`config.mk`:
```
export PLATFORM = asap7
export DESIGN_NAME = bus_cycle_controller
export DESIGN_NICKNAME = d
export VERILOG_FILES = /design/src/rtl/bus_ctrl_pkg.sv /design/src/rtl/cycle_timer.sv /design/src/rtl/bus_cycle_controller.sv
export SDC_FILE = /design/constraint.sdc
export NUM_CORES = 1
export LEC_CHECK = 0
export BUFFER_PORTS_ARGS = -buffer_cell BUFx3_ASAP7_75t_R
export CAP_MARGIN = 20
export CELL_PAD_IN_SITES_DETAIL_PLACEMENT = 0
export CELL_PAD_IN_SITES_GLOBAL_PLACEMENT = 1
export CORE_ASPECT_RATIO = 2
export CORE_MARGIN = 1
export CORE_UTILIZATION = 51
export CORNER = BC
export DETAILED_ROUTE_END_ITERATION = 8
export PLACE_DENSITY = 0.88
export SLEW_MARGIN = 20
export SYNTH_ARGS = -nofsm -noshare
export SYNTH_HDL_FRONTEND = slang
export SYNTH_HIERARCHICAL = 1
export SYNTH_MINIMUM_KEEP_SIZE = 0
export SYNTH_SLANG_ARGS = --single-unit
```
`constraint.sdc`:
```
# times in ps, capacitances in fF
create_clock -name Clk -period 840 [get_ports Clk]
set_input_delay 126 -clock Clk [delete_from_list [all_inputs] [get_ports Clk]]
set_output_delay 126 -clock Clk [all_outputs]
set_load 0.5 [all_outputs]
```
`src/rtl/bus_ctrl_pkg.sv`:
```
// Shared types and helpers for the 68k bus cycle controller.
package bus_ctrl_pkg;

    // Controller sequencing states
    typedef enum logic [2:0] {
        ST_IDLE,
        ST_WAIT,
        ST_HSHAKE,
        ST_ACK,
        ST_BERR
    } state_t;

    // Decoded target of the current bus cycle
    typedef enum logic [2:0] {
        REG_NONE,
        REG_ROM,
        REG_RAM,
        REG_IO,
        REG_CAN,
        REG_DRAM
    } region_t;

    // Priority encoder: ROM > RAM > IO > CAN > DRAM. RAM beats DRAM where
    // the two decode windows overlap.
    function automatic region_t encode_region(
        input logic rom,
        input logic ram,
        input logic io,
        input logic can,
        input logic dram
    );
        region_t r;
        if (rom)       r = REG_ROM;
        else if (ram)  r = REG_RAM;
        else if (io)   r = REG_IO;
        else if (can)  r = REG_CAN;
        else if (dram) r = REG_DRAM;
        else           r = REG_NONE;
        return r;
    endfunction

endpackage

```
`src/rtl/cycle_timer.sv`:
```
// Loadable up/down counter shared by the wait-state and watchdog phases.
module cycle_timer #(
    parameter int CNT_W  = 8,
    parameter int TC_VAL = 254
) (
    input  logic             clk,
    input  logic             rst_n,
    input  logic             load,
    input  logic             dec,
    input  logic             inc,
    input  logic             clear,
    input  logic [CNT_W-1:0] load_val,
    output logic             zero,
    output logic             tc
);

    localparam logic [CNT_W-1:0] TC = CNT_W'(TC_VAL);

    logic [CNT_W-1:0] count;

    // Counter register: clear has priority, then load, then count down/up
    always_ff @(posedge clk or negedge rst_n) begin
        if (!rst_n) begin
            count <= '0;
        end else if (clear) begin
            count <= '0;
        end else if (load) begin
            count <= load_val;
        end else if (dec) begin
            count <= count - CNT_W'(1);
        end else if (inc) begin
            count <= count + CNT_W'(1);
        end
    end

    assign zero = (count == '0);
    assign tc   = (count == TC);

endmodule

```
`src/rtl/bus_cycle_controller.sv`:
```
// Sequences each 68k bus cycle: wait-state insertion, DTACK_L generation,
// handshake watchdog and bus-error signalling.
module bus_cycle_controller
    import bus_ctrl_pkg::*;
#(
    parameter int ROM_WAIT = 1,
    parameter int RAM_WAIT = 1,
    parameter int IO_WAIT  = 2,
    parameter int TIMEOUT  = 255,
    parameter int CNT_W    = 8
) (
    input  logic       Clk,
    input  logic       Reset_L,
    input  logic       AS_L,
    input  logic       OnChipRomSelect_H,
    input  logic       OnChipRamSelect_H,
    input  logic       IOSelect_H,
    input  logic       DramSelect_H,
    input  logic       CanBusSelect_H,
    input  logic       DramDtack_L,
    input  logic       CanBusDtack_L,
    output logic       DTACK_L,
    output logic       BERR_L,
    output logic       Busy_H,
    output logic       Timeout_H,
    output logic [7:0] ErrCount
);

    localparam logic [CNT_W-1:0] ROM_N = CNT_W'(ROM_WAIT);
    localparam logic [CNT_W-1:0] RAM_N = CNT_W'(RAM_WAIT);
    localparam logic [CNT_W-1:0] IO_N  = CNT_W'(IO_WAIT);

    state_t           state;
    state_t           state_next;
    region_t          region_q;
    region_t          region_next;
    region_t          region_sel;
    logic             t_load;
    logic             t_dec;
    logic             t_inc;
    logic             t_clear;
    logic [CNT_W-1:0] t_load_val;
    logic             t_zero;
    logic             t_tc;
    logic             enter_berr;
    logic             timeout_evt;
    logic             timeout_d;
    logic             ready_l;

    // Wait-state count for the fixed-latency regions
    function automatic logic [CNT_W-1:0] region_wait(input region_t r);
        logic [CNT_W-1:0] n;
        case (r)
            REG_ROM: n = ROM_N;
            REG_RAM: n = RAM_N;
            REG_IO:  n = IO_N;
            default: n = '0;
        endcase
        return n;
    endfunction

    assign region_sel = encode_region(OnChipRomSelect_H, OnChipRamSelect_H,
                                      IOSelect_H, CanBusSelect_H, DramSelect_H);

    // Ready is taken from the region latched at the start of the cycle only
    assign ready_l = (region_q == REG_CAN) ? CanBusDtack_L : DramDtack_L;
    assign Busy_H  = (state != ST_IDLE);

    cycle_timer #(
        .CNT_W  (CNT_W),
        .TC_VAL (TIMEOUT - 1)
    ) u_timer (
        .clk      (Clk),
        .rst_n    (Reset_L),
        .load     (t_load),
        .dec      (t_dec),
        .inc      (t_inc),
        .clear    (t_clear),
        .load_val (t_load_val),
        .zero     (t_zero),
        .tc       (t_tc)
    );

    // State and latched-region registers
    always_ff @(posedge Clk or negedge Reset_L) begin
        if (!Reset_L) begin
            state    <= ST_IDLE;
            region_q <= REG_NONE;
        end else begin
            state    <= state_next;
            region_q <= region_next;
        end
    end

    // Next-state decode and timer control
    always_comb begin
        state_next  = state;
        region_next = region_q;
        t_load      = 1'b0;
        t_dec       = 1'b0;
        t_inc       = 1'b0;
        t_clear     = 1'b0;
        t_load_val  = '0;
        enter_berr  = 1'b0;
        timeout_evt = 1'b0;
        unique case (state)
            ST_IDLE: begin
                if (!AS_L) begin
                    region_next = region_sel;
                    case (region_sel)
                        REG_ROM, REG_RAM, REG_IO: begin
                            if (region_wait(region_sel) == '0) begin
                                state_next = ST_ACK;
                            end else begin
                                state_next = ST_WAIT;
                                t_load     = 1'b1;
                                t_load_val = region_wait(region_sel) - CNT_W'(1);
                            end
                        end
                        REG_CAN, REG_DRAM: begin
                            state_next = ST_HSHAKE;
                            t_clear    = 1'b1;
                        end
                        default: begin
                            state_next = ST_BERR;
                            enter_berr = 1'b1;
                        end
                    endcase
                end
            end
            ST_WAIT: begin
                // A negated strobe aborts the cycle silently
                if (AS_L) begin
                    state_next = ST_IDLE;
                end else if (t_zero) begin
                    state_next = ST_ACK;
                end else begin
                    t_dec = 1'b1;
                end
            end
            ST_HSHAKE: begin
                if (AS_L) begin
                    state_next = ST_IDLE;
                end else if (!ready_l) begin
                    state_next = ST_ACK;
                end else if (t_tc) begin
                    state_next  = ST_BERR;
                    enter_berr  = 1'b1;
                    timeout_evt = 1'b1;
                end else begin
                    t_inc = 1'b1;
                end
            end
            ST_ACK: begin
                if (AS_L) state_next = ST_IDLE;
            end
            ST_BERR: begin
                if (AS_L) state_next = ST_IDLE;
            end
            default: state_next = ST_IDLE;
        endcase
    end

    // Registered CPU-facing outputs and error counter
    always_ff @(posedge Clk or negedge Reset_L) begin
        if (!Reset_L) begin
            DTACK_L   <= 1'b1;
            BERR_L    <= 1'b1;
            timeout_d <= 1'b0;
            Timeout_H <= 1'b0;
            ErrCount  <= 8'd0;
        end else begin
            // Strobe high in ACK/BERR releases the output on the same edge
            DTACK_L   <= !((state == ST_ACK)  && !AS_L);
            BERR_L    <= !((state == ST_BERR) && !AS_L);
            // Pulse lines up with the first clock of BERR_L low
            timeout_d <= timeout_evt;
            Timeout_H <= timeout_d;
            if (enter_berr && (ErrCount != 8'hFF)) begin
                ErrCount <= ErrCount + 8'd1;
            end
        end
    end

endmodule

```
`asap7_excerpts/config.mk`:
```
# Some lines of asap7/config.mk
# The design's config.mk overrides what is set with ?=.
export DONT_USE_CELLS          = *x1p*_ASAP7* *xp*_ASAP7*
export DONT_USE_CELLS          += SDF* ICG*
export MIN_ROUTING_LAYER       ?= M2
export MIN_CLK_ROUTING_LAYER   ?= M4
export MAX_ROUTING_LAYER       ?= M7
```
`asap7_excerpts/tech.lef`:
```
# Some lines of asap7/lef/asap7_tech_1x_201209.lef
LAYER M2
  TYPE ROUTING ;
  DIRECTION HORIZONTAL ;
  WIDTH 0.018 ;
  PITCH 0.045 0.036 ;
END M2
LAYER M3
  TYPE ROUTING ;
  DIRECTION VERTICAL ;
  PITCH 0.036 ;
  WIDTH 0.018 ;
END M3
LAYER M4
  TYPE ROUTING ;
  DIRECTION HORIZONTAL ;
  PITCH 0.048 ;
  WIDTH 0.024 ;
END M4
LAYER M5
  TYPE ROUTING ;
  DIRECTION VERTICAL ;
  PITCH 0.048 ;
  WIDTH 0.024 ;
END M5
LAYER M6
  TYPE ROUTING ;
  DIRECTION HORIZONTAL ;
  PITCH 0.064 ;
  WIDTH 0.032 ;
END M6
LAYER M7
  TYPE ROUTING ;
  DIRECTION VERTICAL ;
  PITCH 0.064 ;
  WIDTH 0.032 ;
  TYPE ROUTING ;
  DIRECTION VERTICAL ;
END M7
# Some lines of asap7/lef/asap7sc7p5t_28_R_1x_220121a.lef
SITE asap7sc7p5t
  CLASS CORE ;
  SIZE 0.054 BY 0.270 ;
END asap7sc7p5t
```
`asap7_excerpts/setRC.tcl`:
```
# Some lines of asap7/setRC.tcl
# kohm/um and fF/um, for estimates until the routed wires are extracted.
set_layer_rc -layer M2 -resistance 4.62311E-02 -capacitance 1.84542E-01
set_layer_rc -layer M3 -resistance 3.63251E-02 -capacitance 1.53955E-01
set_layer_rc -layer M4 -resistance 2.03083E-02 -capacitance 1.89434E-01
set_layer_rc -layer M5 -resistance 1.93005E-02 -capacitance 1.71593E-01
set_layer_rc -layer M6 -resistance 1.18619E-02 -capacitance 1.76146E-01
set_layer_rc -layer M7 -resistance 1.25311E-02 -capacitance 1.47030E-01
set_wire_rc -signal -resistance 3.23151E-02 -capacitance 1.73323E-01
set_wire_rc -clock -resistance 5.13971E-02 -capacitance 1.44549E-01
```
`asap7_excerpts/cells.lib`:
```
/* Parts of the Liberty data used for synthesis and timing (excerpt, values as in the source).
   Cells: for some kinds of gate, the type with the most total area after synthesis (run 1). It also
   covers part of the worst setup path after synthesis (run 1). Delay tables are given for some arcs
   of that path. The other tables are samples, cut to their first index points. Units and nominal
   conditions, the same in each file, are given once. Everything else is left out. */
/* asap7/lib/NLDM/asap7sc7p5t_AO_RVT_FF_nldm_211120.lib.gz */
library (asap7sc7p5t_AO_RVT_FF_nldm_211120) {
  delay_model : table_lookup;
  capacitive_load_unit (1,ff);
  leakage_power_unit : "1pW";
  time_unit : "1ps";
  voltage_unit : "1V";
  nom_temperature : 0;
  nom_voltage : 0.77;
  operating_conditions (PVT_0P77V_0C) {
    process : 1;
    temperature : 0;
    voltage : 0.77;
  }
  cell (AO21x1_ASAP7_75t_R) {
    area : 0.08748;
    leakage_power () {
      value : 82.0151;
    }
    pin (Y) {
      direction : output;
      function : "(A1 * A2) + (B)";
    }
    pin (A1) {
      direction : input;
      capacitance : 0.620008;
    }
    pin (A2) {
      direction : input;
      capacitance : 0.634173;
    }
    pin (B) {
      direction : input;
      capacitance : 0.634463;
    }
  }
}
/* asap7/lib/NLDM/asap7sc7p5t_INVBUF_RVT_FF_nldm_220122.lib.gz */
library (asap7sc7p5t_INVBUF_RVT_FF_nldm_211120) {
  lu_table_template (delay_template_7x7_x1) {
    variable_1 : input_net_transition;
    variable_2 : total_output_net_capacitance;
  }
  cell (BUFx3_ASAP7_75t_R) {
    area : 0.08748;
    pin (Y) {
      direction : output;
      function : "A";
      timing () {
        related_pin : "A";
        timing_sense : positive_unate;
        timing_type : combinational;
        cell_fall (delay_template_7x7_x1) {
          index_1 ("5, 10, 20, 40, 80, 160, 320");
          index_2 ("1.44, 2.88, 5.76, 11.52, 23.04, 46.08, 92.16");
          values ( \
            "12.1753, 13.7857, 16.5021, 21.2998, 30.376, 48.2728, 83.9723", \
            "13.7892, 15.4008, 18.1104, 22.91, 31.9999, 49.9048, 85.5989", \
            "16.8735, 18.4813, 21.196, 26.0084, 35.091, 52.977, 88.6855", \
            "21.4569, 23.1935, 26.0286, 30.9357, 40.0614, 57.9568, 93.6266", \
            "27.9178, 29.7985, 32.795, 37.8172, 47.0131, 64.9496, 100.498", \
            "36.7644, 38.8452, 42.1467, 47.4446, 56.6964, 74.5096, 110.114", \
            "49.6091, 51.953, 55.6697, 61.3955, 71.0156, 88.8578, 124.479" \
          );
        }
      }
    }
    pin (A) {
      direction : input;
      capacitance : 0.693513;
    }
  }
  cell (INVx1_ASAP7_75t_R) {
    area : 0.04374;
    leakage_power () {
      value : 32.6162;
    }
    pin (Y) {
      direction : output;
      function : "!A";
    }
    pin (A) {
      direction : input;
      capacitance : 0.683716;
    }
  }
}
/* asap7/lib/NLDM/asap7sc7p5t_OA_RVT_FF_nldm_211120.lib.gz */
library (asap7sc7p5t_OA_RVT_FF_nldm_211120) {
  lu_table_template (delay_template_7x7_x1) {
    variable_1 : input_net_transition;
    variable_2 : total_output_net_capacitance;
  }
  cell (OA21x2_ASAP7_75t_R) {
    area : 0.10206;
    pin (Y) {
      direction : output;
      function : "(A1 * B) + (A2 * B)";
      timing () {
        related_pin : "A2";
        timing_sense : positive_unate;
        timing_type : combinational;
        cell_rise (delay_template_7x7_x1) {
          index_1 ("5, 10, 20, 40, 80, 160, 320");
          index_2 ("1.44, 2.88, 5.76, 11.52, 23.04, 46.08, 92.16");
          values ( \
            "15.2143, 17.7537, 22.1247, 30.0631, 45.4002, 75.8248, 136.576", \
            "16.5926, 19.1316, 23.4977, 31.4478, 46.7988, 77.2226, 137.975", \
            "19.3188, 21.8512, 26.2193, 34.1652, 49.5141, 79.9477, 140.704", \
            "23.0486, 25.6471, 30.0836, 38.1596, 53.4996, 83.9296, 144.691", \
            "27.9889, 30.6304, 35.08, 43.1209, 58.5988, 89.0958, 149.844", \
            "34.1235, 36.9987, 41.5767, 49.6588, 64.9275, 95.4723, 156.282", \
            "41.4966, 44.7201, 49.645, 57.9895, 73.3779, 103.632, 164.604" \
          );
        }
      }
    }
    pin (A1) {
      direction : input;
      capacitance : 0.618357;
    }
    pin (A2) {
      direction : input;
      capacitance : 0.64849;
    }
    pin (B) {
      direction : input;
      capacitance : 0.636321;
    }
  }
}
/* asap7/lib/NLDM/asap7sc7p5t_SIMPLE_RVT_FF_nldm_211120.lib.gz */
library (asap7sc7p5t_SIMPLE_RVT_FF_nldm_250407) {
  lu_table_template (delay_template_7x7) {
    variable_1 : input_net_transition;
    variable_2 : total_output_net_capacitance;
  }
  cell (AND5x1_ASAP7_75t_R) {
    area : 0.11664;
    pin (Y) {
      direction : output;
      function : "(A * B * C * D * E)";
      timing () {
        related_pin : "D";
        timing_sense : positive_unate;
        timing_type : combinational;
        cell_rise (delay_template_7x7) {
          index_1 ("5, 10, 20, 40, 80, 160, 320");
          index_2 ("5.76, 11.52, 23.04, 46.08, 92.16, 184.32, 368.64");
          values ( \
            "42.9185, 58.836, 89.3039, 149.713, 270.381, 511.611, 994.218", \
            "43.6827, 59.6158, 90.0994, 150.503, 271.18, 512.439, 995.012", \
            "45.0067, 60.9195, 91.405, 151.814, 272.504, 513.751, 996.309", \
            "47.126, 63.0928, 93.5832, 153.995, 274.685, 515.939, 998.502", \
            "50.1902, 66.3245, 96.971, 157.379, 278.068, 519.279, 1001.85", \
            "54.5747, 70.8644, 101.591, 162.296, 282.972, 524.229, 1006.7", \
            "60.6272, 77.1725, 108.086, 168.774, 289.742, 531.013, 1013.56" \
          );
        }
      }
    }
    pin (A) {
      direction : input;
      capacitance : 0.565781;
    }
    pin (B) {
      direction : input;
      capacitance : 0.521039;
    }
    pin (C) {
      direction : input;
      capacitance : 0.519626;
    }
    pin (D) {
      direction : input;
      capacitance : 0.519304;
    }
    pin (E) {
      direction : input;
      capacitance : 0.560405;
    }
  }
  cell (NOR2x1_ASAP7_75t_R) {
    area : 0.08748;
    cell_leakage_power : 45.8729;
    leakage_power () {
      value : 45.8729;
    }
    pin (Y) {
      direction : output;
      function : "(!A * !B)";
    }
    pin (A) {
      direction : input;
      capacitance : 1.08944;
    }
    pin (B) {
      direction : input;
      capacitance : 1.10419;
    }
  }
}
/* asap7/lib/NLDM/asap7sc7p5t_SEQ_RVT_FF_nldm_220123.lib */
library (asap7sc7p5t_SEQ_RVT_FF_nldm_220123) {
  power_lut_template (passive_power_template_7x1) {
    variable_1 : input_transition_time;
  }
  cell (DFFASRHQNx1_ASAP7_75t_R) {
    area : 0.37908;
    leakage_power () {
      value : 190.671;
    }
    pin (QN) {
      direction : output;
      function : "IQN";
    }
    pin (CLK) {
      direction : input;
      capacitance : 0.503152;
      internal_power () {
        when : "(!D * !RESETN * !SETN * !QN)";
        rise_power (passive_power_template_7x1) {
          index_1 ("5, 10, 20");
          values ( \
            "0.3345, 0.32966, 0.324972" \
          );
        }
      }
    }
    pin (D) {
      direction : input;
      capacitance : 0.623429;
    }
    pin (RESETN) {
      direction : input;
      capacitance : 0.802909;
    }
    pin (SETN) {
      direction : input;
      capacitance : 1.16446;
    }
    ff (IQN,IQNN) {
      clear : "!SETN";
      clocked_on : "CLK";
      next_state : "!D";
      preset : "!RESETN";
    }
  }
}
```
* Cells and area after synthesis (run 1), for the excerpt's cell types
Instances and area:
- DFFASRHQNx1 | count 26, area 9.856 µm²
- NOR2x1 | count 19, area 1.662 µm²
- AO21x1 | count 17, area 1.487 µm²
- INVx1 | count 33, area 1.443 µm²
- OA21x2 | count 12, area 1.225 µm²
- BUFx3 | count 6, area 0.525 µm²
- AND5x1 | count 4, area 0.467 µm²
- other types (33) | count 95, area 10.877 µm²
- all cells | count 212, area 27.542 µm²

* Slew, load and delay along the worst setup path after synthesis (run 1)
Ideal clock, no wire load.
Start of the path: kind input to register, input arrival 126.0 ps
Arcs:
- BUFx3 | timing arc A->Y, edge in and out fall->fall, slew at the input 0.0 ps, load capacitance 5.19 fF, arc delay 14.4 ps
- OR4x1 | timing arc D->Y, edge in and out fall->fall, slew at the input 11.8 ps, load capacitance 1.65 fF, arc delay 30.1 ps
- NOR2x1 | timing arc B->Y, edge in and out fall->rise, slew at the input 14.7 ps, load capacitance 5.08 fF, arc delay 20.4 ps
- FAx1 | timing arc A->CON, edge in and out rise->fall, slew at the input 33.2 ps, load capacitance 3.94 fF, arc delay 30.2 ps
- INVx1 | timing arc A->Y, edge in and out fall->rise, slew at the input 47.4 ps, load capacitance 0.52 fF, arc delay 11.2 ps
- AND5x1 | timing arc D->Y, edge in and out rise->rise, slew at the input 13.4 ps, load capacitance 1.75 fF, arc delay 33.1 ps
- OA21x2 | timing arc A2->Y, edge in and out rise->rise, slew at the input 18.2 ps, load capacitance 0.49 fF, arc delay 17.1 ps
- AO32x1 | timing arc B1->Y, edge in and out rise->rise, slew at the input 6.1 ps, load capacitance 0.63 fF, arc delay 16.8 ps
- AO21x1 | timing arc B->Y, edge in and out rise->rise, slew at the input 9.7 ps, load capacitance 0.62 fF, arc delay 11.5 ps
At the end point: data arrival time 310.7 ps, required time 825.3 ps, slack 514.6 ps

==> impl_metrics.json, run 1 <==
{
  "seqPwrFrac_pct": 34.9,
  "pwr-share-comb_pct": 56.0,
  "dpl-instance-area_um2": 31.94,
  "drt_iter0_drc": 60,
  "synth_top_area_cell": "DFFASRHQNx1",
  "final_cell_area_um2": 32.24,
  "r2r_start": "u_timer/count[2]$_DFFE_PN0P_",
  "grt_max_degree": 27,
  "path_clk_slew_ps": 36,
  "cts_tree": "done",
  "dp_slack_ps": 471.4,
  "ys_top_cells_by_area": "DFFASRHQNx1, NOR2x1, AO21x1",
  "ys_warn_count": 33,
  "vias": 1943,
  "fin_crit_sh_pct": 41.55,
  "io_pins": 22,
  "slew_headroom_pct": 71.22,
  "cp-end-kind": "flip-flop",
  "min_delay_worst_endpoint": "Timeout_H$_DFF_PN0_",
  "cp.required_ps": 871,
  "fin_crit_ps": 349.0,
  "globalplace.congestion": 0.4869,
  "dp_hpwl_um": 362.5,
  "nNetsFinal": 269,
  "finalSetupViolCount": 0,
  "cts_root_buf": "BUFx2",
  "start_util_pct": 52.33,
  "timing.final.ws_setup_ps": 491.0,
  "diodes": 0,
  "ff2ff_setup_slack_ps": 491,
  "die_x_um": 7.196,
  "dr_wl_m4_um": 30,
  "worstSetupPathType": "flip-flop to flip-flop",
  "avgSynthCellArea_um2": 0.1299,
  "final_hold_viol_count": 0,
  "ys_top_cells_by_count": "INVx1, DFFASRHQNx1, NOR2x1, AO21x1, OA21x2",
  "startpoint": "u_timer/count[2]$_DFFE_PN0P_",
  "ys_ff_latch": 26,
  "yosysMostFrequentCell": "INVx1",
  "worstMarginPinSlew_ps": 92.08,
  "r2r-end": "u_timer/count[6]$_DFFE_PN0P_",
  "clkPwrFrac_pct": 9.1,
  "yosysSeqAreaShare_pct": 35.79,
  "num-fill-cells": 307,
  "drc_errors": 0,
  "routed_wl_um": 472,
  "drtPass1Iterations": 4,
  "ant_nets": 0,
  "cts_max_path_buffers": 2,
  "clk_latency_ps": 40,
  "synth_cells": 212,
  "core_area_um2": 52.63,
  "synth.distinct_cells": 40,
  "p_int_w": 0.0001286,
  "drt-m2-wl_um": 182,
  "track_usage_pct": 6.952,
  "power.switching_w": 0.0001002,
  "numCtsBuffers": 3,
  "postCtsHoldBufs": 0,
  "grt_pass1_wl_um": 801,
  "crit_fanout": 14,
  "power.leakage_nw": 18.40,
  "arrival_ps": 380,
  "fmax_ghz": 2.865,
  "htree_levels": 1,
  "min_from": "timeout_d$_DFF_PN0_",
  "chipHeight_um": 12.39,
  "power.density_nw_per_um2": 7096,
  "totalPowerFinal_w": 0.0002288,
  "grt-ovfl-total": 0,
  "cts.sinks": 26,
  "slew_violations": 0,
  "start_kind": "flip-flop",
  "p_sw_share_pct": 43.78,
  "hold_path_depth": 1,
  "ys_dominant_reg_cell": "DFFASRHQNx1",
  "mappedNetlistArea_um2": 27.54,
  "area_growth_pct": 17.04,
  "routed_via_density": 5.835,
  "outcome": "completed",
  "synth-async-reset-ratio_pct": 100.0,
  "grt_pass1_vias": 1877,
  "r2r_cells": 9,
  "max-vdd-ir-drop_mv": 2.645,
  "rsz0062_at_grt": "no",
  "core.rowCount": 38,
  "hold_class": "flip-flop to flip-flop",
  "post-cts-setup-buffers": 0,
  "post_cts_resize_count": 0,
  "portBuffers": 21,
  "cap_violations": 0,
  "dr_wl_m3_um": 243,
  "dieArea_um2": 89.17,
  "postLayoutCoreUtil_pct": 61.25,
  "drive_above_1_share_pct": 27.24,
  "tns_ps": 0,
  "finClkSkew_ps": 5.668,
  "post_drt_wl_per_cell_um": 1.417,
  "yosysTopAreaCellShare_pct": 35.79
}
==> worst max-delay path, cell delays in order (launching register included) <==
cell and delay (ps):
DFFASRHQNx1 71, AND4x2 35, AND5x1 35, NOR2x1 44
FAx1 53, AND4x2 30, AND3x1 22, OA21x2 18
AO32x1 17, AO21x1 12
==> final cells by class <==
class | instances | area, um2 | area share (%)
sequential | 26 | 9.856 | 30.57
clock inverter | 1 | 0.07290 | 0.2261
clock buffer | 3 | 0.2187 | 0.6784
tap | 76 | 2.216 | 6.875
tie | 33 | 1.443 | 4.478
inverter | 37 | 1.677 | 5.201
timing repair buffer | 21 | 1.837 | 5.699
multi-input combinational | 136 | 14.92 | 46.27
==> how the worst max path moves through the flow <==
stage,endpoint,slack [ps],cells past startpoint
3_5_place_dp,u_timer/count[6]$_DFFE_PN0P_,471,9
2_1_floorplan,u_timer/count[6]$_DFFE_PN0P_,515,9
6_report,u_timer/count[6]$_DFFE_PN0P_,491,9
3_3_place_gp,u_timer/count[6]$_DFFE_PN0P_,477,9
5_1_grt,u_timer/count[6]$_DFFE_PN0P_,480,9
4_1_cts,u_timer/count[6]$_DFFE_PN0P_,491,9
==> placed cells by master (no fill, tap or decap), types with 2 or more instances in the layout <==
master and count:
TIELOx1 7, AND4x1 6, AOI21x1 5, AND3x1 7, INVx2 4, AND4x2 3, XNOR2x1 4, AND2x2 4
DFFASRHQNx1 26, OA211x2 8, OR3x1 7, OR2x2 2, AND5x1 4, TIEHIx1 26, INVx1 33, AO32x1 2
OA21x2 12, BUFx2 3, XNOR2x2 3, OAI21x1 3, NOR2x1 19, AO21x1 17, OAI22x1 3, BUFx3 21
OR3x2 2, AOI22x1 3, OR4x1 2, NAND2x1 9
==> stage by stage <==
| stage | std cells | hold WS (ps) |
|---|---|---|
| after CTS | 333 | 31.98 |
| after global placement | 329 | 31.06 |
| after global routing | 333 | 33.82 |
| after detailed placement | 329 | 31.37 |
| after floorplan | 242 | 30.83 |
| final | 333 | 31.59 |
==> registers in the layout, summed over array words and instances (netlist names) <==
register / flops
DTACK_L: 1
region_q: 3
ErrCount: 8
state: 3
timeout_d: 1
u_timer/count: 8
Timeout_H: 1
BERR_L: 1
==> logic make-up after synthesis <==
family / after synthesis / synth area share (%)
adder cells (fa/ha/maj): 1 / 0.7411
AO/OA/AOI/OAI: 60 / 24.99
other: 3 / 0.4764
XOR/XNOR: 8 / 4.870
AND/OR/NAND/NOR: 67 / 23.56
flip-flops: 26 / 35.79
buffers and inverters: 47 / 9.582
==> routing by layer <==
layer / vias to the layer above / GRT usage [%] / share of wire [%]
M1: 775 / - / -
M6: 0 / 0 / 0
M7: - / 0 / 0
M5: 0 / 2.725 / 3.2
M2: 1060 / 15.67 / 39
M4: 14 / 1.381 / 6.4
M3: 94 / 14.18 / 51
==> power by group through the flow <==
stage	sequential, W	combinational (W)	clock, W
2_1_floorplan	0.0000680	0.000135	0
6_report	0.0000798	0.000128	0.0000208
3_3_place_gp	0.0000809	0.000127	0
4_1_cts	0.0000798	0.000128	0.0000214
5_1_grt	0.0000810	0.000134	0.0000224
3_5_place_dp	0.0000811	0.000127	0
No activity file was read; power rests on OpenSTA's default activity.
==> run 2, diff against run 1 <==
--- a/config.mk
+++ b/config.mk
@@ -5,16 +5,17 @@
 export SDC_FILE = /design/constraint.sdc
 export NUM_CORES = 1
 export LEC_CHECK = 0
+export ABC_AREA = 1
 export BUFFER_PORTS_ARGS = -buffer_cell BUFx3_ASAP7_75t_R
 export CAP_MARGIN = 20
 export CELL_PAD_IN_SITES_DETAIL_PLACEMENT = 0
 export CELL_PAD_IN_SITES_GLOBAL_PLACEMENT = 1
 export CORE_ASPECT_RATIO = 2
 export CORE_MARGIN = 1
-export CORE_UTILIZATION = 51
+export CORE_UTILIZATION = 43
 export CORNER = BC
 export DETAILED_ROUTE_END_ITERATION = 8
-export PLACE_DENSITY = 0.88
+export PLACE_DENSITY = 0.79
 export SLEW_MARGIN = 20
 export SYNTH_ARGS = -nofsm -noshare
 export SYNTH_HDL_FRONTEND = slang
==> constraint.sdc (replaced) <==
# times in ps, capacitances in fF
create_clock -name Clk -period 280 [get_ports Clk]
set_input_delay 42 -clock Clk [delete_from_list [all_inputs] [get_ports Clk]]
set_output_delay 42 -clock Clk [all_outputs]
set_load 0.5 [all_outputs]
==> run 2 against run 1 <==
  * Sequential share of layout area is 4.7 points lower
  * Non-clock buffer count is 9 higher
  * Critical endpoint is now u_timer/count[2]$_DFFE_PN0P_
  * Total power grew to 3.9 times the previous value
  * Critical path depth stayed put
  * Critical path type unchanged
  * Register-to-register slack worse by 480 ps
  * Via count is 6.4% higher
  * Synthesized cell count is 17% higher
  * Clock skew is 2.6 ps lower
  * First-iteration DRC count is 60% lower
==> impl_metrics.json, run 2 <==
{
  "grt-ovfl-total": 0,
  "power.leakage_nw": 19.63,
  "globalplace.congestion": 0.5130,
  "finalSetupViolCount": 0,
  "core_area_um2": 71.21,
  "routed_via_density": 5.193,
  "slew_headroom_pct": 76.84,
  "start_util_pct": 43.94,
  "mappedNetlistArea_um2": 31.29,
  "crit_fanout": 8,
  "slowest_delay_ps": 58,
  "numCtsBuffers": 3,
  "outcome": "completed",
  "synth-async-reset-ratio_pct": 100.0,
  "portBuffers": 21,
  "ys_ff_latch": 26,
  "start_kind": "flip-flop",
  "layout_common_cells": "INVx1, NAND2x1, BUFx3, DFFASRHQNx1, TIEHIx1",
  "post_cts_resize_count": 0,
  "fin_crit_ps": 271.1,
  "avgSynthCellArea_um2": 0.1262,
  "dp_hpwl_um": 492.9,
  "final_hold_viol_count": 0,
  "reg_top3": "ErrCount (8), u_timer/count (8)",
  "nNetsFinal": 322,
  "fmax_ghz": 3.688,
  "dieArea_um2": 112.9,
  "rsz0062_at_grt": "no",
  "htree_levels": 1,
  "max-vdd-ir-drop_mv": 4.238,
  "worst_path_max_delay_cell": "DFFASRHQNx1",
  "grt_max_degree": 27,
  "synth_cells": 248,
  "final_common_cell": "INVx1",
  "diodes": 0,
  "yosysTopAreaCellShare_pct": 31.50,
  "path_cells": "INVx1 -> AND4x1 -> AND5x1 -> NOR2x1 -> OR4x2 -> INVx5 -> NOR2x2 -> OA21x2 -> AO22x2",
  "regArea_um2": 9.856,
  "routed_wl_um": 581,
  "drive_above_1_share_pct": 24.19,
  "area_growth_pct": 21.57,
  "multi_input_area_um2": 18.52,
  "drtPass1Iterations": 2,
  "cp-end-kind": "flip-flop",
  "clk_latency_ps": 42,
  "stdcell_count": 398,
  "ys_warn_count": 33,
  "num-fill-cells": 426,
  "synth.distinct_cells": 33,
  "finClkSkew_ps": 3.062,
  "ys_top_cells_by_count": "INVx1, NAND2x1, DFFASRHQNx1, OAI21x1, NOR2x1",
  "drt_iter0_drc": 24,
  "synth_top_area_cell": "DFFASRHQNx1",
  "worstSetupPathType": "flip-flop to flip-flop",
  "core.rowCount": 44,
  "vias": 2067,
  "grt_pass1_vias": 2132,
  "cts_root_buf": "BUFx4",
  "ant_nets": 0,
  "ys_dominant_reg_cell": "DFFASRHQNx1",
  "cts_max_path_buffers": 2,
  "place_inst": 392,
  "chipHeight_um": 14.06,
  "worstMarginPinSlew_ps": 74.10,
  "cap_violations": 0,
  "io_pins": 22,
  "ys_top_cells_by_area": "DFFASRHQNx1, OAI21x1, NAND2x1",
  "power.density_nw_per_um2": 23570,
  "grt_pass1_wl_um": 960,
  "slew_violations": 0,
  "hold_class": "primary input to async pin",
  "cts_tree": "done",
  "yosysMostFrequentCell": "INVx1",
  "drc_errors": 0,
  "die_x_um": 8.031,
  "yosysSeqAreaShare_pct": 31.50,
  "tns_ps": 0,
  "cts.sinks": 26,
  "post_drt_wl_per_cell_um": 1.460,
  "path_clk_slew_ps": 21,
  "track_usage_pct": 6.817,
  "arrival_ps": 311,
  "cp.required_ps": 320,
  "fin_crit_sh_pct": 96.84
}
## run 2: timing repair
item                                    in CTS  in global routing
endpoints found under the setup margin       0                  2
hold buffers                                 0                  0
setup buffers                                0                  2
## run 2: cell families (layout without fill, tap and decap cells)
kind of cell             Yosys count  in the layout  synth area share [%]
AND/OR/NAND/NOR                   95             95                 31.83
AO/OA/AOI/OAI                     55             55                 19.90
buffers and inverters             55             87                 8.900
flip-flops                        26             26                 31.50
XOR/XNOR                          13             13                 6.803
other                              3             33                0.4194
adder cells (fa/ha/maj)            1              1                0.6524
## run 2: stage by stage
step / cell area [um2] / hold slack, ps / util (%) / power [W] / setup slack (ps)
finish: 38.04 / 3.737 / 53.42 / 0.0008967 / 8.854
global route: 38.04 / 3.547 / 53.42 / 0.0009345 / 1.482
CTS: 37.86 / 4.419 / 53.17 / 0.0008966 / 6.984
detailed placement: 37.38 / 31.53 / 52.50 / 0.0008099 / 10.72
global placement: 37.38 / 31.09 / 52.50 / 0.0008086 / 9.252
floorplan: 32.60 / 16.21 / - / 0.0007207 / 20.03
## run 2: area by class of cell
| type | instances | share of cell area (%) |
|---|---|---|
| clock buffer | 4 | 1.265 |
| inverter | 53 | 6.554 |
| multi-input combinational | 164 | 48.68 |
| sequential | 26 | 25.91 |
| tap | 88 | 6.746 |
| tie | 33 | 3.795 |
| timing repair buffer | 30 | 7.053 |
## run 2: power by group
| group | leakage [nW] | internal [W] | switching [W] |
|---|---|---|---|
| combinational | 16.4 | 0.000260 | 0.000338 |
| clock | 0.381 | 0.0000420 | 0.0000438 |
| sequential | 2.85 | 0.000169 | 0.0000440 |
| total | 19.6 | 0.000471 | 0.000426 |
## run 2: worst paths after layout
kind                                         startpoint                      endpoint  slack, ps  depth (start not counted)
max                        u_timer/count[2]$_DFFE_PN0P_  u_timer/count[2]$_DFFE_PN0P_          9                          9
min in group Clk                      OnChipRomSelect_H       region_q[0]$_DFFE_PN0P_         14                          3
min                                             Reset_L       ErrCount[3]$_DFFE_PN0P_          4                          1
max reg2reg                u_timer/count[2]$_DFFE_PN0P_  u_timer/count[2]$_DFFE_PN0P_          9                          9
min reg2reg                         timeout_d$_DFF_PN0_           Timeout_H$_DFF_PN0_         31                          1
max in group asynchronous                       Reset_L              BERR_L$_DFF_PN1_        246                          1
## run 2: per-layer routing
layer / part of all wire (%) / track usage, % / wire [um]
M2: 28 / 10.32 / 161
M4: 3.1 / 0.8639 / 18
M5: 2.8 / 2.369 / 16
M6: 0 / 0 / 0
M7: 0 / 0 / 0
M3: 66 / 18.68 / 384
## run 2: critical path: cells and delay by family, from the launching register on
kind / cells / cell delay, ps
AND/OR/NAND/NOR: 5 / 140
AO/OA/AOI/OAI: 2 / 36
flip-flops: 1 / 58
buffers and inverters: 2 / 32
==> run 3, diff against run 2 <==
--- a/config.mk
+++ b/config.mk
@@ -5,17 +5,16 @@
 export SDC_FILE = /design/constraint.sdc
 export NUM_CORES = 1
 export LEC_CHECK = 0
-export ABC_AREA = 1
 export BUFFER_PORTS_ARGS = -buffer_cell BUFx3_ASAP7_75t_R
 export CAP_MARGIN = 20
 export CELL_PAD_IN_SITES_DETAIL_PLACEMENT = 0
 export CELL_PAD_IN_SITES_GLOBAL_PLACEMENT = 1
 export CORE_ASPECT_RATIO = 2
 export CORE_MARGIN = 1
-export CORE_UTILIZATION = 43
+export CORE_UTILIZATION = 42
 export CORNER = BC
 export DETAILED_ROUTE_END_ITERATION = 8
-export PLACE_DENSITY = 0.79
+export PLACE_DENSITY = 0.78
 export SLEW_MARGIN = 20
 export SYNTH_ARGS = -nofsm -noshare
 export SYNTH_HDL_FRONTEND = slang
==> run 3 against run 2 <==
  * Critical path depth up 2
  * Non-clock buffer count is 2 higher
  * Global-route usage is 0.37 points lower
  * Largest cell class unchanged
  * Clock skew fell by 0.99 ps
  * Maximum frequency is 0.14% lower
  * Critical path type unchanged
  * Wire length fell by 11%
==> impl_metrics.json, run 3 (synthesized netlist as in run 1, its figures left out) <==
{
  "grt_pass1_vias": 1952,
  "drt_iter0_drc": 53,
  "grt-ovfl-total": 0,
  "cp-end-kind": "flip-flop",
  "slew_headroom_pct": 79.31,
  "slew_violations": 0,
  "dp_hpwl_um": 412.7,
  "hold_class": "primary input to async pin",
  "final_common_cell": "INVx1",
  "cts_max_path_buffers": 2,
  "dieArea_um2": 103.9,
  "post_drt_wl_per_cell_um": 1.472,
  "postCtsHoldBufs": 0,
  "diodes": 0,
  "globalplace.congestion": 0.5169,
  "drtPass1Iterations": 4,
  "portBuffers": 21,
  "num-fill-cells": 399,
  "core_area_um2": 64.30,
  "routed_wl_um": 518,
  "io_pins": 22,
  "grt_pass1_wl_um": 864,
  "area_growth_pct": 22.55,
  "grt_max_degree": 27,
  "path_clk_slew_ps": 22,
  "fmax_ghz": 3.683,
  "power.density_nw_per_um2": 22170,
  "nNetsFinal": 280,
  "post-cts-setup-buffers": 0,
  "finClkSkew_ps": 2.072,
  "finalSetupViolCount": 0,
  "htree_levels": 1,
  "cts_tree": "done",
  "fin_crit_sh_pct": 96.98,
  "final_hold_viol_count": 0,
  "power.leakage_nw": 19.52,
  "tns_ps": 0,
  "reg_top3": "ErrCount (8), u_timer/count (8)",
  "chipHeight_um": 13.45,
  "final_cell_area_um2": 33.75,
  "start_kind": "flip-flop",
  "outcome": "completed",
  "drive_above_1_share_pct": 30.97,
  "vias": 2050,
  "fin_crit_ps": 271.5,
  "clk_latency_ps": 41,
  "rsz0062_at_grt": "no",
  "cts.sinks": 26,
  "die_x_um": 7.726,
  "start_util_pct": 42.83,
  "core.rowCount": 42,
  "post_cts_resize_count": 0,
  "drc_errors": 0,
  "routed_via_density": 5.824,
  "layout_common_cells": "INVx1, BUFx3, DFFASRHQNx1, TIEHIx1, NOR2x1",
  "cap_violations": 0,
  "track_usage_pct": 6.443,
  "worstMarginPinSlew_ps": 66.22,
  "dpl-instance-area_um2": 33.37,
  "numCtsBuffers": 3,
  "cp.required_ps": 320,
  "ant_nets": 0,
  "cts_root_buf": "BUFx4",
  "arrival_ps": 312,
  "worstSetupPathType": "flip-flop to flip-flop",
  "stdcell_count": 352,
  "crit_fanout": 5,
  "place_inst": 348,
  "max-vdd-ir-drop_mv": 9.601
}
## run 3: changes by cell type in the layout (fill, tap and decap cells not counted), moves of 5 or more
cell	before	now
AO21x1	9	17
INVx1	47	33
NAND2x1	33	9
NAND3x1	9	0
NOR3x1	6	1
OA211x2	0	8
OA21x2	7	12
OAI21x1	25	3
OR3x1	0	7
## run 3: metal layers
metal  wire length, um  global-route usage (%)
M7                   0                       0
M6                   0                       0
M5                  19                   2.581
M4                  35                   1.087
M3                 280                   13.76
M2                 182                   13.74
## run 3: path summary, 6_finish.rpt
path                                                    from  cells past startpoint                            to  slack (ps)
worst max-delay path            u_timer/count[4]$_DFFE_PN0P_                     11  u_timer/count[5]$_DFFE_PN0P_           8
worst min-delay path                                 Reset_L                      1           Timeout_H$_DFF_PN0_           1
worst max register to register  u_timer/count[4]$_DFFE_PN0P_                     11  u_timer/count[5]$_DFFE_PN0P_           8
worst min register to register           timeout_d$_DFF_PN0_                      1           Timeout_H$_DFF_PN0_          31
max in group asynchronous                            Reset_L                      1             DTACK_L$_DFF_PN1_         240
min in group Clk                           OnChipRamSelect_H                      3       region_q[0]$_DFFE_PN0P_          22
## run 3: layout make-up
type / instances / area [um2] / area share, %
Clock inverter: 1 / 0.07290 / 0.2160
Tap cell: 84 / 2.449 / 7.257
Multi-Input combinational cell: 136 / 15.15 / 44.88
Inverter: 37 / 1.677 / 4.968
Timing Repair Buffer: 32 / 2.799 / 8.294
Sequential cell: 26 / 9.856 / 29.20
Tie cell: 33 / 1.443 / 4.276
Clock buffer: 3 / 0.3062 / 0.9071
## run 3: critical path, cell delays in order, from the launching register on
cell and delay, ps:
DFFASRHQNx1 47, BUFx3 21, NOR2x1 12, AND5x1 37, AND3x1 23, INVx1 8, OA211x2 33, NOR2x1 14
NAND2x1 11, OA211x2 32, AO21x1 16, AO21x1 14
## run 3: where the power goes
| group | internal (W) | switching (W) |
|---|---|---|
| logic | 0.000227 | 0.000244 |
| registers | 0.000175 | 0.0000280 |
| clock network | 0.0000280 | 0.0000455 |
| total | 0.000430 | 0.000318 |
## run 3: metrics by stage
step	hold slack, ps	setup WS (ps)	util (%)	total power (W)
4_1_cts	3.414	9.390	52.49	0.0007481
3_5_place_dp	31.91	11.19	51.90	0.0006759
3_3_place_gp	31.30	11.19	51.90	0.0006748
5_1_grt	1.230	2.533	52.49	0.0007739
2_1_floorplan	16.21	2.607	-	0.0006137
6_report	1.318	8.460	52.49	0.0007484
